### src/rtl/mult_div_unit.sv
// mult_div_unit: iterative radix-2 multiply/divide unit owning the HI/LO registers.
// MULT/MULTU use shift-add, DIV/DIVU use restoring shift-subtract. Both run on
// magnitudes, with the sign fixed up in a final FIX cycle. All outputs are registered.
module mult_div_unit #(
  parameter int WIDTH = 32
) (
  input  logic             CLK,
  input  logic             nRST,
  input  logic             start,
  input  logic [1:0]       op,
  input  logic [WIDTH-1:0] a,
  input  logic [WIDTH-1:0] b,
  input  logic             flush,
  input  logic             mthi,
  input  logic             mtlo,
  input  logic [WIDTH-1:0] wdata,
  output logic             busy,
  output logic             done,
  output logic [WIDTH-1:0] hi,
  output logic [WIDTH-1:0] lo
);

  localparam int CW = $clog2(WIDTH) + 1;
  localparam logic [CW-1:0] LAST_STEP = CW'(WIDTH - 1);

  typedef enum logic [1:0] {S_IDLE, S_CALC, S_FIX} state_t;

  state_t             state_q, state_d;
  logic [CW-1:0]      cnt_q, cnt_d;
  // Multiply: {partial product, multiplier}. Divide: {remainder, dividend/quotient}.
  logic [2*WIDTH-1:0] acc_q, acc_d;
  // Multiplicand (multiply) or divisor (divide), as a magnitude.
  logic [WIDTH-1:0]   opb_q, opb_d;
  logic               neg_q, neg_d;          // product / quotient is negative
  logic               neg_rem_q, neg_rem_d;  // remainder takes the dividend sign
  logic               is_div_q, is_div_d;
  logic               div_zero_q, div_zero_d;
  logic [WIDTH-1:0]   hi_q, hi_d;
  logic [WIDTH-1:0]   lo_q, lo_d;
  logic               busy_q, busy_d;
  logic               done_q, done_d;

  // Operand magnitudes for the signed ops; the unsigned ops pass the operands through.
  logic             is_signed;
  logic [WIDTH-1:0] a_abs, b_abs;

  // Datapath for one iteration step and for the final sign fix-up.
  logic [WIDTH:0]     mul_sum;
  logic [2*WIDTH-1:0] acc_mul;
  logic [WIDTH:0]     div_shift;
  logic [WIDTH:0]     div_diff;
  logic [2*WIDTH-1:0] acc_div;
  logic [2*WIDTH-1:0] prod_fix;
  logic [WIDTH-1:0]   quo_fix, rem_fix;

  // Operand conditioning, one radix-2 step for each operation, and the result sign fix-up.
  always_comb begin
    is_signed = ~op[0];
    a_abs     = (is_signed && a[WIDTH-1]) ? (~a + WIDTH'(1)) : a;
    b_abs     = (is_signed && b[WIDTH-1]) ? (~b + WIDTH'(1)) : b;

    // Shift-add: add the multiplicand when the current multiplier bit is set, then shift right.
    mul_sum = {1'b0, acc_q[2*WIDTH-1:WIDTH]} + {1'b0, (acc_q[0] ? opb_q : {WIDTH{1'b0}})};
    acc_mul = {mul_sum, acc_q[WIDTH-1:1]};

    // Restoring divide: shift the next dividend bit into the remainder, then subtract if it fits.
    div_shift = acc_q[2*WIDTH-1:WIDTH-1];
    div_diff  = div_shift - {1'b0, opb_q};
    if (!div_diff[WIDTH]) begin
      acc_div = {div_diff[WIDTH-1:0], acc_q[WIDTH-2:0], 1'b1};
    end else begin
      acc_div = {div_shift[WIDTH-1:0], acc_q[WIDTH-2:0], 1'b0};
    end

    prod_fix = neg_q ? (~acc_q + (2*WIDTH)'(1)) : acc_q;
    // A zero divisor returns all ones in LO whatever the operand signs.
    quo_fix  = div_zero_q ? {WIDTH{1'b1}} :
               (neg_q ? (~acc_q[WIDTH-1:0] + WIDTH'(1)) : acc_q[WIDTH-1:0]);
    rem_fix  = neg_rem_q ? (~acc_q[2*WIDTH-1:WIDTH] + WIDTH'(1)) : acc_q[2*WIDTH-1:WIDTH];
  end

  // Next-state logic: IDLE -> CALC (WIDTH steps) -> FIX -> IDLE.
  always_comb begin
    state_d    = state_q;
    cnt_d      = cnt_q;
    acc_d      = acc_q;
    opb_d      = opb_q;
    neg_d      = neg_q;
    neg_rem_d  = neg_rem_q;
    is_div_d   = is_div_q;
    div_zero_d = div_zero_q;
    hi_d       = hi_q;
    lo_d       = lo_q;
    busy_d     = busy_q;
    done_d     = 1'b0;

    case (state_q)
      S_IDLE: begin
        if (mthi) hi_d = wdata;
        if (mtlo) lo_d = wdata;
        if (start) begin
          state_d    = S_CALC;
          busy_d     = 1'b1;
          cnt_d      = '0;
          is_div_d   = op[1];
          neg_d      = is_signed & (a[WIDTH-1] ^ b[WIDTH-1]);
          neg_rem_d  = is_signed & a[WIDTH-1];
          div_zero_d = op[1] & (b == '0);
          if (op[1]) begin
            acc_d = {{WIDTH{1'b0}}, a_abs};
            opb_d = b_abs;
          end else begin
            acc_d = {{WIDTH{1'b0}}, b_abs};
            opb_d = a_abs;
          end
        end
      end
      S_CALC: begin
        if (flush) begin
          state_d = S_IDLE;
          busy_d  = 1'b0;
        end else begin
          acc_d = is_div_q ? acc_div : acc_mul;
          cnt_d = cnt_q + CW'(1);
          if (cnt_q == LAST_STEP) state_d = S_FIX;
        end
      end
      S_FIX: begin
        state_d = S_IDLE;
        busy_d  = 1'b0;
        if (!flush) begin
          done_d = 1'b1;
          if (is_div_q) begin
            hi_d = rem_fix;
            lo_d = quo_fix;
          end else begin
            hi_d = prod_fix[2*WIDTH-1:WIDTH];
            lo_d = prod_fix[WIDTH-1:0];
          end
        end
      end
      default: begin
        state_d = S_IDLE;
        busy_d  = 1'b0;
      end
    endcase
  end

  // State and result registers; the asynchronous reset aborts any in-flight operation.
  always_ff @(posedge CLK or negedge nRST) begin
    if (!nRST) begin
      state_q    <= S_IDLE;
      cnt_q      <= '0;
      acc_q      <= '0;
      opb_q      <= '0;
      neg_q      <= 1'b0;
      neg_rem_q  <= 1'b0;
      is_div_q   <= 1'b0;
      div_zero_q <= 1'b0;
      hi_q       <= '0;
      lo_q       <= '0;
      busy_q     <= 1'b0;
      done_q     <= 1'b0;
    end else begin
      state_q    <= state_d;
      cnt_q      <= cnt_d;
      acc_q      <= acc_d;
      opb_q      <= opb_d;
      neg_q      <= neg_d;
      neg_rem_q  <= neg_rem_d;
      is_div_q   <= is_div_d;
      div_zero_q <= div_zero_d;
      hi_q       <= hi_d;
      lo_q       <= lo_d;
      busy_q     <= busy_d;
      done_q     <= done_d;
    end
  end

  assign busy = busy_q;
  assign done = done_q;
  assign hi   = hi_q;
  assign lo   = lo_q;

endmodule

### config.mk
export PLATFORM = ihp-sg13g2
export DESIGN_NAME = mult_div_unit
export DESIGN_NICKNAME = d
export VERILOG_FILES = /design/src/rtl/mult_div_unit.sv
export SDC_FILE = /design/constraint.sdc
export NUM_CORES = 1
export LEC_CHECK = 0
export BUFFER_PORTS_ARGS = -buffer_cell sg13g2_buf_2
export CAP_MARGIN = 10
export CORE_UTILIZATION = 55
export CTS_CLUSTER_DIAMETER = 30
export DETAILED_ROUTE_END_ITERATION = 16
export HOLD_SLACK_MARGIN = 0.06
export PLACE_DENSITY = 0.73
export RECOVER_POWER = 50
export SLEW_MARGIN = 0
export SYNTH_ARGS = -nofsm -noshare
export SYNTH_HDL_FRONTEND = slang
export SYNTH_SLANG_ARGS = --single-unit
### constraint.sdc
create_clock -name CLK -period 3.27 [get_ports CLK]
set_input_delay 0.654 -clock CLK [delete_from_list [all_inputs] [get_ports CLK]]
set_output_delay 0.654 -clock CLK [all_outputs]
set_load 0.05 [all_outputs]
After elaboration in Yosys (flattened, before gate mapping). Index checks and enable logic that the tools add are counted.

Add/subtract/negate cells: 8. Equality and inequality tests: 10. Multiplexer cells: 34. Bitwise logic cells: 10. Reductions and logical operators: 12.

Operator list (number): $mux 32 (14); $mux 64 (5); $add 32x1->32 const B (4); $not 32->32 (4); $pmux 32 s2 (2); $pmux 64 s2 (1); $add 64x1->64 const B (1); $not 64->64 (1); $add 32x32->33 (1); $sub 33x32->33 (1); $logic_not 32->1 (1); $mux 6 (2); $ne 2x2->1 const B (6); $pmux 6 s2 (1); $reduce_and 3->1 (3); $add 6x1->6 const B (1); $eq 6x5->1 const B (1); $mux 2 (3); $reduce_and 2->1 (3); $mux 1 (4); $pmux 2 s2 (1); $reduce_bool 2->1 (2); $and 1x1->1 (3); $ne 3x3->1 const B (1); other kinds (7) (8).

Register bits: 174. Input bits: 104. Output and inout port bits: 66. Logic and storage cells: 86.

Logic depth before layout (Yosys ltp). Gate-level depths: netlist of the first run.

Depth in word-level cells: 7. Depth in mapped cells: 21.

Worst setup path after synthesis of the first run. OpenSTA, ideal clock, no wires.

Path kind: input port to flip-flop. Start point: in a[0]. End point: reg acc_q[31]. Library setup time: 0.140 ns. Arrival: 2.816 ns. Setup slack: 0.314 ns. Stages on the path: 18. Path buffers: 3. Cells stage by stage: buf_2 nor4_2 nand4_1 or4_1 buf_1 nor4_1 nand2_1 nor4_2 nand3_1 nor3_2 nand2b_1 or3_1 buf_2 nor3_2 nand3b_1 a21oi_1 a21oi_1 a221oi_1.

Longest elaborated chain between the ends: 6.

Ends and longest elaborated chain: start, declared (RTL line 11) `input logic [WIDTH-1:0] a,`; $not 32->32 (RTL line 59) `a_abs = (is_signed && a[WIDTH-1]) ? (~a + WIDTH'(1)) : a;`; $add 32x1->32 (RTL line 59); $mux 32 (RTL line 59); $mux 32 (RTL line 109) `if (op[1]) begin`; $mux 64 (RTL line 101) `if (start) begin`; $pmux 64 s2 (RTL line 97) `case (state_q)`; end signal, assigned (RTL line 154) `acc_q <= '0;`; end signal, assigned (RTL line 167) `acc_q <= acc_d;`; end, declared (RTL line 31) `logic [2*WIDTH-1:0] acc_q, acc_d;`.

No other way between the ends. The select of a mux whose other input is x is not followed. A chain may end at the register's enable or synchronous reset.

Worst setup path after layout of the first run.
Start point: reg opb_q[0]. End point: reg acc_q[33].

Longest elaborated chain between the ends: 5. Elaborated cells on any way between the ends: 7. Classes of those cells: add/sub: 2; mux: 5.

Ends and longest elaborated chain: start, declared (RTL line 33) `logic [WIDTH-1:0] opb_q, opb_d;`; start signal, assigned (RTL line 168) `opb_q <= opb_d;`; $sub 33x32->33 or $mux 32 (tied branches) (RTL line 68, 63); $mux 64 or $add 32x32->33 (tied branches) (RTL line 69, 63); $mux 64 (*) (RTL line 123) `acc_d = is_div_q ? acc_div : acc_mul;`; $mux 64 (*) (RTL line 119) `if (flush) begin`; $pmux 64 s2 (*) (RTL line 97).

Mark *: on every way between the ends. The rest lies on a longest branch, timed or not. The select of a mux whose other input is x is not followed.

==> results.py, run 1 <==
metrics = {
    "synth": {
        "synth_nets": 2408,
        "yosysWarnings": 1,
        "synth_area_per_cell_um2": 12.6,
        "synth-simple-area-share_pct": 24.4,
        "syn_area_um2": 29100,
        "synth_mux_area_share_pct": 2.50,
        "synth_compound_area_share_pct": 22.2,
        "synth_cell_type_count": 34,
        "synthXorXnorAreaFrac_pct": 11.7,
        "ys_ff_latch": 174,
        "yosysSeqAreaShare_pct": 29.3,
        "syn_inst": 2304,
        "synth_comb_area_leader": "simple AND/OR/NAND/NOR gates",
    },
    "sta": {
        "skew_ps": 8.58,
        "setup_viol": 0,
        "hold_viol": 0,
        "slew_headroom_pct": 81.4,
        "drv_fanout": 1,
        "period_share_pct": 96.7,
        "worst_slew_pin_slew_ps": 467,
        "report.final.slew_viol_count": 0,
        "timing.hold.ws_ps": 293,
        "rsz0062_at_grt": "true",
        "fin_crit_ps": 3160,
        "fmax_ghz": 0.316,
    },
    "critical_path": {
        "arrival_ps": 3410,
        "crit_path_start_kind": "flip-flop",
        "cp_data_required_time_ps": 3520,
        "crit_fanout": 8,
        "critPathSlowestCell": "nand3_1",
        "crit_chain": "nor2b_2 -> a21oi_2 -> a221oi_1 -> nor3_1 -> o21ai_1 -> nand3_1 -> a221oi_1 -> or4_1 -> nor4_1 -> or4_1 -> a221oi_1 -> xnor2_1 -> buf_2 -> buf_2 -> nand2_1 -> xor2_1 -> o21ai_1",
        "reg2reg_slack_ps": 110,
        "worstReg2RegStart": "opb_q[0]",
        "worstReg2RegEnd": "acc_q[33]",
        "critical-path-top-delay-family": "simple AND/OR/NAND/NOR gates",
        "crit_type": "flip-flop to flip-flop",
        "reg2reg_depth": 17,
        "crit_path_end_kind": "flip-flop",
        "cp_common_cell": "a221oi_1",
        "slowest_delay_ps": 290,
        "path_buf_inv": 2,
    },
    "global_routing": {
        "grt_pass1_vias": 16279,
        "grt_overflow": 0,
        "grt_max_degree": 17,
        "grt_use_total_pct": 13.8,
        "antenna_found_initial": 0,
        "grt_pass1_wl_um": 113000,
    },
    "clock_network": {
        "clock_sinks": 174,
        "cts.clk_slew.worst_paths_ps": 30,
        "root_buffer": "buf_8",
        "htreeDepth": 5,
        "cts_buffer_depth": 3,
        "cts_tree": "built",
        "insertion_delay_ps": 380,
        "cts_buffers": 49,
    },
    "final_layout": {
        "fin_area_um2": 31900,
        "areaGrowthSynthToFinish_pct": 9.55,
        "n_antenna_cell": 0,
        "nets": 2614,
        "drive_gt1_share_pct": 8.60,
        "num-fill-cells": 2865,
        "multiInputGateArea_um2": 17700,
        "regArea_um2": 8530,
    },
    "routing": {
        "drt-initial-drc-count": 1330,
        "vias": 17017,
        "antenna_left": 0,
        "via_per_inst": 6.75,
        "drc": 0,
        "drt_pass1_iterations": 5,
        "wirelength_um": 74900,
        "avgRoutedWirePerCell_um": 29.7,
    },
    "die": {
        "floorplan.rows": 60,
        "io_pins": 170,
        "core_area_um2": 52000,
        "n_tap_cell": 0,
        "initial_core_util_pct": 55.9,
        "die_h_um": 265,
        "dieWidth_um": 265,
        "die_area_um2": 70200,
    },
    "placement": {
        "hpwl_um": 61300,
        "io_buffers": 169,
        "place_area_um2": 30300,
        "gp_congestion": 0.594,
    },
    "power": {
        "leakagePower_nw": 1430,
        "peakVddDrop_v": 0.0138,
        "power.density_nw_per_um2": 357,
    },
    "worst_hold_path": {
        "hold_depth": 2,
        "worstHoldEndpoint": "lo[23]",
        "min_from": "lo[23]",
        "hp-class": "flip-flop to flip-flop",
    },
    "run": {
        "maxCapViolations": 0,
    },
    "outcome": {
        "status": "complete, but fails checks",
        "violations": "fanout limit",
    },
}
cell usage after synthesis:
cell type / instances / area share (%)
or4_1: 12 / 0.60
and3_1: 11 / 0.48
nand2_1: 245 / 6.1
dfrbpq_1: 174 / 29
nand2b_1: 65 / 2.0
o21ai_1: 253 / 7.9
buf_4: 19 / 0.95
or2_1: 25 / 0.78
nor4_1: 24 / 0.90
a21o_1: 56 / 2.4
and4_1: 1 / 0.050
nor2b_1: 42 / 1.3
xor2_1: 86 / 4.3
inv_1: 90 / 1.7
a221oi_1: 60 / 3.0
a21oi_2: 1 / 0.050
or3_1: 10 / 0.44
inv_2: 1 / 0.025
buf_1: 245 / 6.1
nor4_2: 8 / 0.60
and2_1: 22 / 0.69
mux2_1: 40 / 2.5
nor3_1: 54 / 1.7
nand3_1: 43 / 1.3
nand4_1: 25 / 0.94
a21oi_1: 212 / 6.6
buf_2: 32 / 1.0
nor2b_2: 2 / 0.087
nand3b_1: 17 / 0.74
a22oi_1: 58 / 2.2
nor3_2: 3 / 0.17
buf_8: 2 / 0.16
xnor2_1: 149 / 7.4
nor2_1: 217 / 5.4
registers in the layout, summed over array words and instances (netlist names), 2 cells and up:
name / cells
acc_q: 64
lo: 32
cnt_q: 6
hi: 32
opb_q: 32
state_q: 2
worst max-delay path by stage:
stage                         start         to  slack, ps  cells after the start
after global placement         a[0]  acc_q[31]         90                     16
after global routing      opb_q[16]  acc_q[33]        -80                     17
after detailed placement       a[0]  opb_q[29]        -30                     16
after floorplan                a[0]  acc_q[31]        310                     18
after CTS                  opb_q[0]  acc_q[33]        130                     17
final                      opb_q[0]  acc_q[33]        110                     17
logic make-up (layout without fill, tap and decap cells):
| group | after synthesis | in the layout |
|---|---|---|
| mux | 40 | 40 |
| compound gates | 640 | 640 |
| buf+inv | 389 | 607 |
| xor+xnor | 235 | 235 |
| simple gates | 826 | 826 |
| flops | 174 | 174 |
timing repair:
item	CTS	global route
resized for setup	0	6
endpoints found under the setup margin	0	28
setup buffers	0	7
hold buffers	0	0
layout make-up:
cell class | instances | area share [%]
multi-input cells | 1741 | 55.5
repair buffers | 453 | 11.2
inverters | 91 | 1.57
clock buffers | 49 | 4.72
flip-flops and latches | 174 | 26.8
clock inverters | 14 | 0.239
layer usage:
metal	GRT usage (%)	up-vias	routed length (µm)
Metal4	0.921	14	5550
Metal3	22.0	794	33300
Metal5	0	-	108
Metal2	33.3	7881	35900
Metal1	-	8328	-
report_power, final:
part,total [mW],internal (mW),switching [mW]
clock,2.22,1.47,0.751
sequential,4.15,3.64,0.506
combinational,5.02,1.92,3.10
total,11.4,7.02,4.36
cell usage in the layout (no fill, tap or decap), types with 43 or more instances in the layout:
master	synthesis	routed
a21oi_1	212	211
xor2_1	86	86
nor3_1	54	54
buf_1	245	303
nor2_1	217	217
a21o_1	56	56
nand2_1	245	245
a22oi_1	58	58
dfrbpq_1	174	173
buf_2	32	148
nand3_1	43	43
inv_1	90	103
a221oi_1	60	60
nand2b_1	65	65
o21ai_1	253	253
xnor2_1	149	149
worst min-delay path, cell delays in order (launching register included):
cell	delay (ps)
dfrbpq_1	170
nand2_1	40
o21ai_1	40
per-stage QoR:
stage	utilization, %	std cells	TNS (ps)	setup slack [ps]	power [mW]
after floorplan	-	2304	0	314	7.82
after global routing	61.2	2522	-726	-78.5	12.0
after CTS	61.2	2515	0	130	11.3
after global placement	58.2	2452	0	92.0	8.91
final	61.2	2522	0	107	11.4
after detailed placement	58.2	2452	-51.6	-30.2	9.04
(Power assumes the default switching activity.)
==> run 2, diff against run 1 <==
==> constraint.sdc (replaced) <==
create_clock -name CLK -period 3.27 [get_ports CLK]
set_input_delay 0.4905 -clock CLK [delete_from_list [all_inputs] [get_ports CLK]]
set_output_delay 0.4905 -clock CLK [all_outputs]
set_load 0.05 [all_outputs]
==> results.py, run 2 (synthesis gave the netlist of run 1 again) <==
metrics = {
    "critical_path": {
        "crit_fanout": 8,
        "critPathSlowestCell": "a221oi_1",
        "slowest_delay_ps": 240,
        "crit_path_start_kind": "flip-flop",
        "reg2reg_depth": 20,
        "arrival_ps": 3330,
        "reg2reg_slack_ps": 190,
        "crit_chain": "nor2b_2 -> a21oi_2 -> a221oi_1 -> buf_2 -> nor3_2 -> o21ai_1 -> nand3_1 -> buf_4 -> a221oi_1 -> nor4_1 -> buf_1 -> a221oi_1 -> nor4_2 -> a221oi_1 -> xnor2_1 -> buf_8 -> buf_1 -> nand3b_1 -> xor2_1 -> o21ai_1",
        "cp_common_cell": "a221oi_1",
        "worstReg2RegEnd": "acc_q[44]",
        "worstReg2RegStart": "opb_q[0]",
        "cp_data_required_time_ps": 3520,
        "crit_type": "flip-flop to flip-flop",
        "crit_path_end_kind": "flip-flop",
    },
    "final_layout": {
        "final_common_cell": "buf_1",
        "areaGrowthSynthToFinish_pct": 9.75,
        "num-fill-cells": 2874,
        "final_core_util_pct": 61.3,
        "nets": 2617,
        "fin_area_um2": 31900,
        "n_antenna_cell": 0,
        "drive_gt1_share_pct": 8.95,
        "final_cell_mix": "302 x buf_1, 253 x o21ai_1, 245 x nand2_1, 216 x nor2_1, 210 x a21oi_1",
        "multiInputGateArea_um2": 17700,
        "top_register": "acc_q",
        "regArea_um2": 8530,
        "largest_reg_flops": 64,
    },
    "power": {
        "power.density_nw_per_um2": 358,
        "power_mw": 11.4,
        "leakagePower_nw": 1420,
        "peakVddDrop_v": 0.0163,
    },
    "clock_network": {
        "cts.clk_slew.worst_paths_ps": 30,
        "cts_hold_buf": 0,
        "cts_buffer_depth": 3,
        "insertion_delay_ps": 380,
        "cts_buffers": 49,
        "clock_sinks": 174,
        "htreeDepth": 5,
        "cts_tree": "built",
        "root_buffer": "buf_8",
    },
    "sta": {
        "slew_headroom_pct": 80.1,
        "worst_slew_pin_slew_ps": 498,
        "drv_fanout": 1,
        "fmax_ghz": 0.324,
        "fin_crit_ps": 3080,
        "setup_viol": 0,
        "skew_ps": 10.9,
        "report.final.slew_viol_count": 0,
        "timing.hold.ws_ps": 285,
        "hold_viol": 0,
        "period_share_pct": 94.2,
    },
    "worst_hold_path": {
        "hold_depth": 2,
        "worstHoldEndpoint": "hi[1]",
        "hp-class": "flip-flop to flip-flop",
        "min_from": "hi[1]",
    },
    "die": {
        "n_tap_cell": 0,
        "die_h_um": 265,
        "initial_core_util_pct": 55.9,
        "core_area_um2": 52000,
        "floorplan.rows": 60,
        "die_area_um2": 70200,
        "dieWidth_um": 265,
        "io_pins": 170,
    },
    "routing": {
        "drc": 0,
        "drt-initial-drc-count": 1256,
        "avgRoutedWirePerCell_um": 29.9,
        "via_per_inst": 6.75,
        "drt_pass1_iterations": 5,
        "vias": 17049,
        "antenna_left": 0,
        "wirelength_um": 75500,
    },
    "placement": {
        "place_area_um2": 30200,
        "gp_congestion": 0.593,
        "hpwl_um": 61800,
        "io_buffers": 169,
    },
    "global_routing": {
        "antenna_found_initial": 0,
        "grt_max_degree": 17,
        "grt_use_total_pct": 13.8,
        "grt_pass1_vias": 16330,
        "grt_overflow": 0,
        "grt_pass1_wl_um": 113000,
    },
    "run": {
        "maxCapViolations": 0,
    },
    "outcome": {
        "status": "complete, but fails checks",
        "violations": "fanout limit",
    },
}
==> run 2: worst max-delay path by stage <==
stage,startpoint,endpoint,depth (start not counted)
after global placement,opb_q[16],acc_q[33],17
after CTS,opb_q[0],acc_q[34],17
after detailed placement,opb_q[0],acc_q[44],17
final,opb_q[0],acc_q[44],20
after global routing,opb_q[21],acc_q[44],18
after floorplan,a[0],acc_q[31],18
==> run 2: per-layer routing <==
metal	wire, µm	track usage, %
Metal5	56	0
Metal3	33800	22.2
Metal4	5750	1.26
Metal2	35900	32.8
==> run 2: layout make-up <==
type                            count  area share (%)
Multi-Input combinational cell   1741            55.5
Sequential cell                   174            26.7
Timing Repair Buffer              456            11.3
Clock buffer                       49            4.71
Inverter                           91            1.57
Clock inverter                     14           0.239
==> run 2: where the power goes <==
group / total [mW] / switching, mW / internal (mW)
combinational: 5.06 / 3.13 / 1.94
sequential: 4.14 / 0.499 / 3.64
clock: 2.22 / 0.750 / 1.47
total: 11.4 / 4.37 / 7.04
==> run 2: through the flow <==
stage	setup TNS, ps	setup slack [ps]	instances
2_1_floorplan	0	478	2304
3_3_place_gp	0	219	2444
3_5_place_dp	0	50.2	2444
4_1_cts	0	44.0	2507
5_1_grt	-147	-50.4	2525
6_report	0	188	2525
==> run 2: timing repair <==
item,4_1_cts,5_1_grt
resized for setup,0,12
hold endpoints to repair,0,0
endpoints found under the setup margin,0,34
setup buffers,0,18
==> run 2: critical path, delay by kind of cell (launching register included) <==
kind                   cells  cell delay, ps
AO/OA/AOI/OAI              7            1120
XOR/XNOR                   2             310
buffers and inverters      5             630
flip-flops                 1             230
AND/OR/NAND/NOR            6             670
==> run 3, diff against run 2 <==
==> constraint.sdc (replaced) <==
create_clock -name CLK -period 3.27 [get_ports CLK]
set_input_delay 0.1635 -clock CLK [delete_from_list [all_inputs] [get_ports CLK]]
set_output_delay 0.1635 -clock CLK [all_outputs]
set_load 0.05 [all_outputs]
==> results.py, run 3 (synthesis gave the netlist of run 1 again) <==
metrics = {
    "final_layout": {
        "final_cell_mix": "327 x buf_1, 253 x o21ai_1, 245 x nand2_1, 217 x nor2_1, 211 x a21oi_1",
        "drive_gt1_share_pct": 7.39,
        "nets": 2635,
        "areaGrowthSynthToFinish_pct": 11.0,
        "final_common_cell": "buf_1",
        "final_core_util_pct": 62.0,
        "largest_reg_flops": 64,
        "n_antenna_cell": 0,
        "top_register": "acc_q",
    },
    "routing": {
        "antenna_left": 0,
        "vias": 17315,
        "drt-initial-drc-count": 1487,
        "via_per_inst": 6.81,
        "drt_pass1_iterations": 5,
        "wirelength_um": 75900,
        "drc": 0,
        "avgRoutedWirePerCell_um": 29.8,
    },
    "placement": {
        "io_buffers": 169,
        "gp_congestion": 0.587,
        "hpwl_um": 61400,
    },
    "critical_path": {
        "crit_path_end_kind": "flip-flop",
        "arrival_ps": 3320,
        "crit_fanout": 8,
        "cp_data_required_time_ps": 3510,
        "crit_chain": "nor2b_2 -> a21oi_2 -> a221oi_1 -> nor3_1 -> o21ai_1 -> buf_2 -> nand3_1 -> buf_4 -> a221oi_1 -> or4_1 -> nor4_1 -> or4_1 -> a221oi_1 -> xnor2_1 -> buf_4 -> buf_2 -> nand2_1 -> xor2_1 -> o21ai_1",
        "crit_type": "flip-flop to flip-flop",
        "crit_path_start_kind": "flip-flop",
        "critPathSlowestCell": "or4_1",
        "cp_common_cell": "a221oi_1",
        "slowest_delay_ps": 260,
        "startpoint": "opb_q[0]",
        "worstReg2RegStart": "opb_q[0]",
    },
    "run": {
        "maxCapViolations": 0,
    },
    "clock_network": {
        "cts_tree": "built",
        "cts.clk_slew.worst_paths_ps": 30,
        "cts_buffers": 49,
        "htreeDepth": 5,
        "clock_sinks": 174,
        "cts_buffer_depth": 3,
        "root_buffer": "buf_8",
        "insertion_delay_ps": 380,
    },
    "outcome": {
        "status": "complete, but fails checks",
        "violations": "fanout limit",
    },
    "global_routing": {
        "grt_pass1_wl_um": 114000,
        "metal3_usage_pct": 22.1,
        "metal2_usage_pct": 33.5,
        "grt_max_degree": 17,
        "metal4_usage_pct": 0.928,
        "grt_overflow": 0,
        "grt_pass1_vias": 16366,
        "antenna_found_initial": 0,
        "grt_busiest_layer": "Metal2",
        "grt_use_total_pct": 13.8,
    },
    "die": {
        "dieWidth_um": 265,
        "die_area_um2": 70200,
        "initial_core_util_pct": 55.9,
        "io_pins": 170,
        "die_h_um": 265,
        "core_area_um2": 52000,
        "floorplan.rows": 60,
        "n_tap_cell": 0,
    },
    "power": {
        "power_mw": 11.4,
        "leakagePower_nw": 1410,
        "power.density_nw_per_um2": 354,
        "peakVddDrop_v": 0.0106,
    },
    "sta": {
        "hold_viol": 0,
        "setup_viol": 0,
        "worst_slew_pin_slew_ps": 483,
        "fin_crit_ps": 3080,
        "slew_headroom_pct": 80.8,
        "skew_ps": 11.3,
        "period_share_pct": 94.2,
        "report.final.slew_viol_count": 0,
        "drv_fanout": 1,
        "fmax_ghz": 0.324,
        "timing.hold.ws_ps": 92.2,
        "setup_tns_ps": 0,
    },
    "worst_hold_path": {
        "hp-class": "input pin to flip-flop",
        "min_from": "b[26]",
    },
}
-- run 3: cell count changes in the layout (fill, tap and decap cells not counted), sizes merged --
cell / delta
dlygate4sd3: +31
buf: -13
-- run 3: layer usage --
| metal | vias to the layer above | routed length (µm) |
|---|---|---|
| Metal5 | - | 108 |
| Metal4 | 12 | 5460 |
| Metal1 | 8368 | - |
| Metal3 | 833 | 33800 |
| Metal2 | 8102 | 36500 |
-- run 3: through the flow --
step | area [µm²] | worst slack, ps | instances
3_3_place_gp | 30100 | 171 | 2433
3_5_place_dp | 30100 | 45.4 | 2433
4_1_cts | 32200 | 113 | 2528
5_1_grt | 32300 | -51.9 | 2543
2_1_floorplan | 29100 | 537 | 2304
6_report | 32300 | 188 | 2543
-- run 3: critical path: cells and delay by family, from the launching register on --
| kind | cells | cell delay (ps) |
|---|---|---|
| simple gates | 7 | 1010 |
| compound gates | 6 | 910 |
| buf+inv | 4 | 550 |
| xor+xnor | 2 | 250 |
| flops | 1 | 230 |
-- run 3: repair_timing --
item                                    CTS  global route
hold endpoints to repair                 37             0
gates resized for setup                   0             9
endpoints found under the setup margin    1            34
setup buffers                             1            15
pin swaps                                 1             9
hold buffers                             31             0
-- run 3: report_power, final --
part | internal (mW) | switching [mW] | total (mW)
Combinational | 1.92 | 3.11 | 5.03
Sequential | 3.64 | 0.511 | 4.15
Clock | 1.47 | 0.764 | 2.23
Total | 7.02 | 4.39 | 11.4
-- run 3: layout make-up --
cell class | count | area, µm²
Sequential cell | 174 | 8530
Inverter | 91 | 499
Multi-Input combinational cell | 1741 | 17700
Timing Repair Buffer | 474 | 3960
Clock buffer | 49 | 1500
Fill cell | 2818 | 19800
Clock inverter | 14 | 76.2
-- run 3: final timing paths --
| check | endpoint | slack, ps | cells past startpoint |
|---|---|---|---|
| max | acc_q[49] | 190 | 19 |
| max reg2reg | acc_q[49] | 190 | 19 |
| max in group asynchronous | acc_q[55] | 1800 | 6 |
| min | opb_q[26] | 90 | 3 |
| min reg2reg | lo[18] | 280 | 2 |
| min in group asynchronous | acc_q[7] | 500 | 2 |
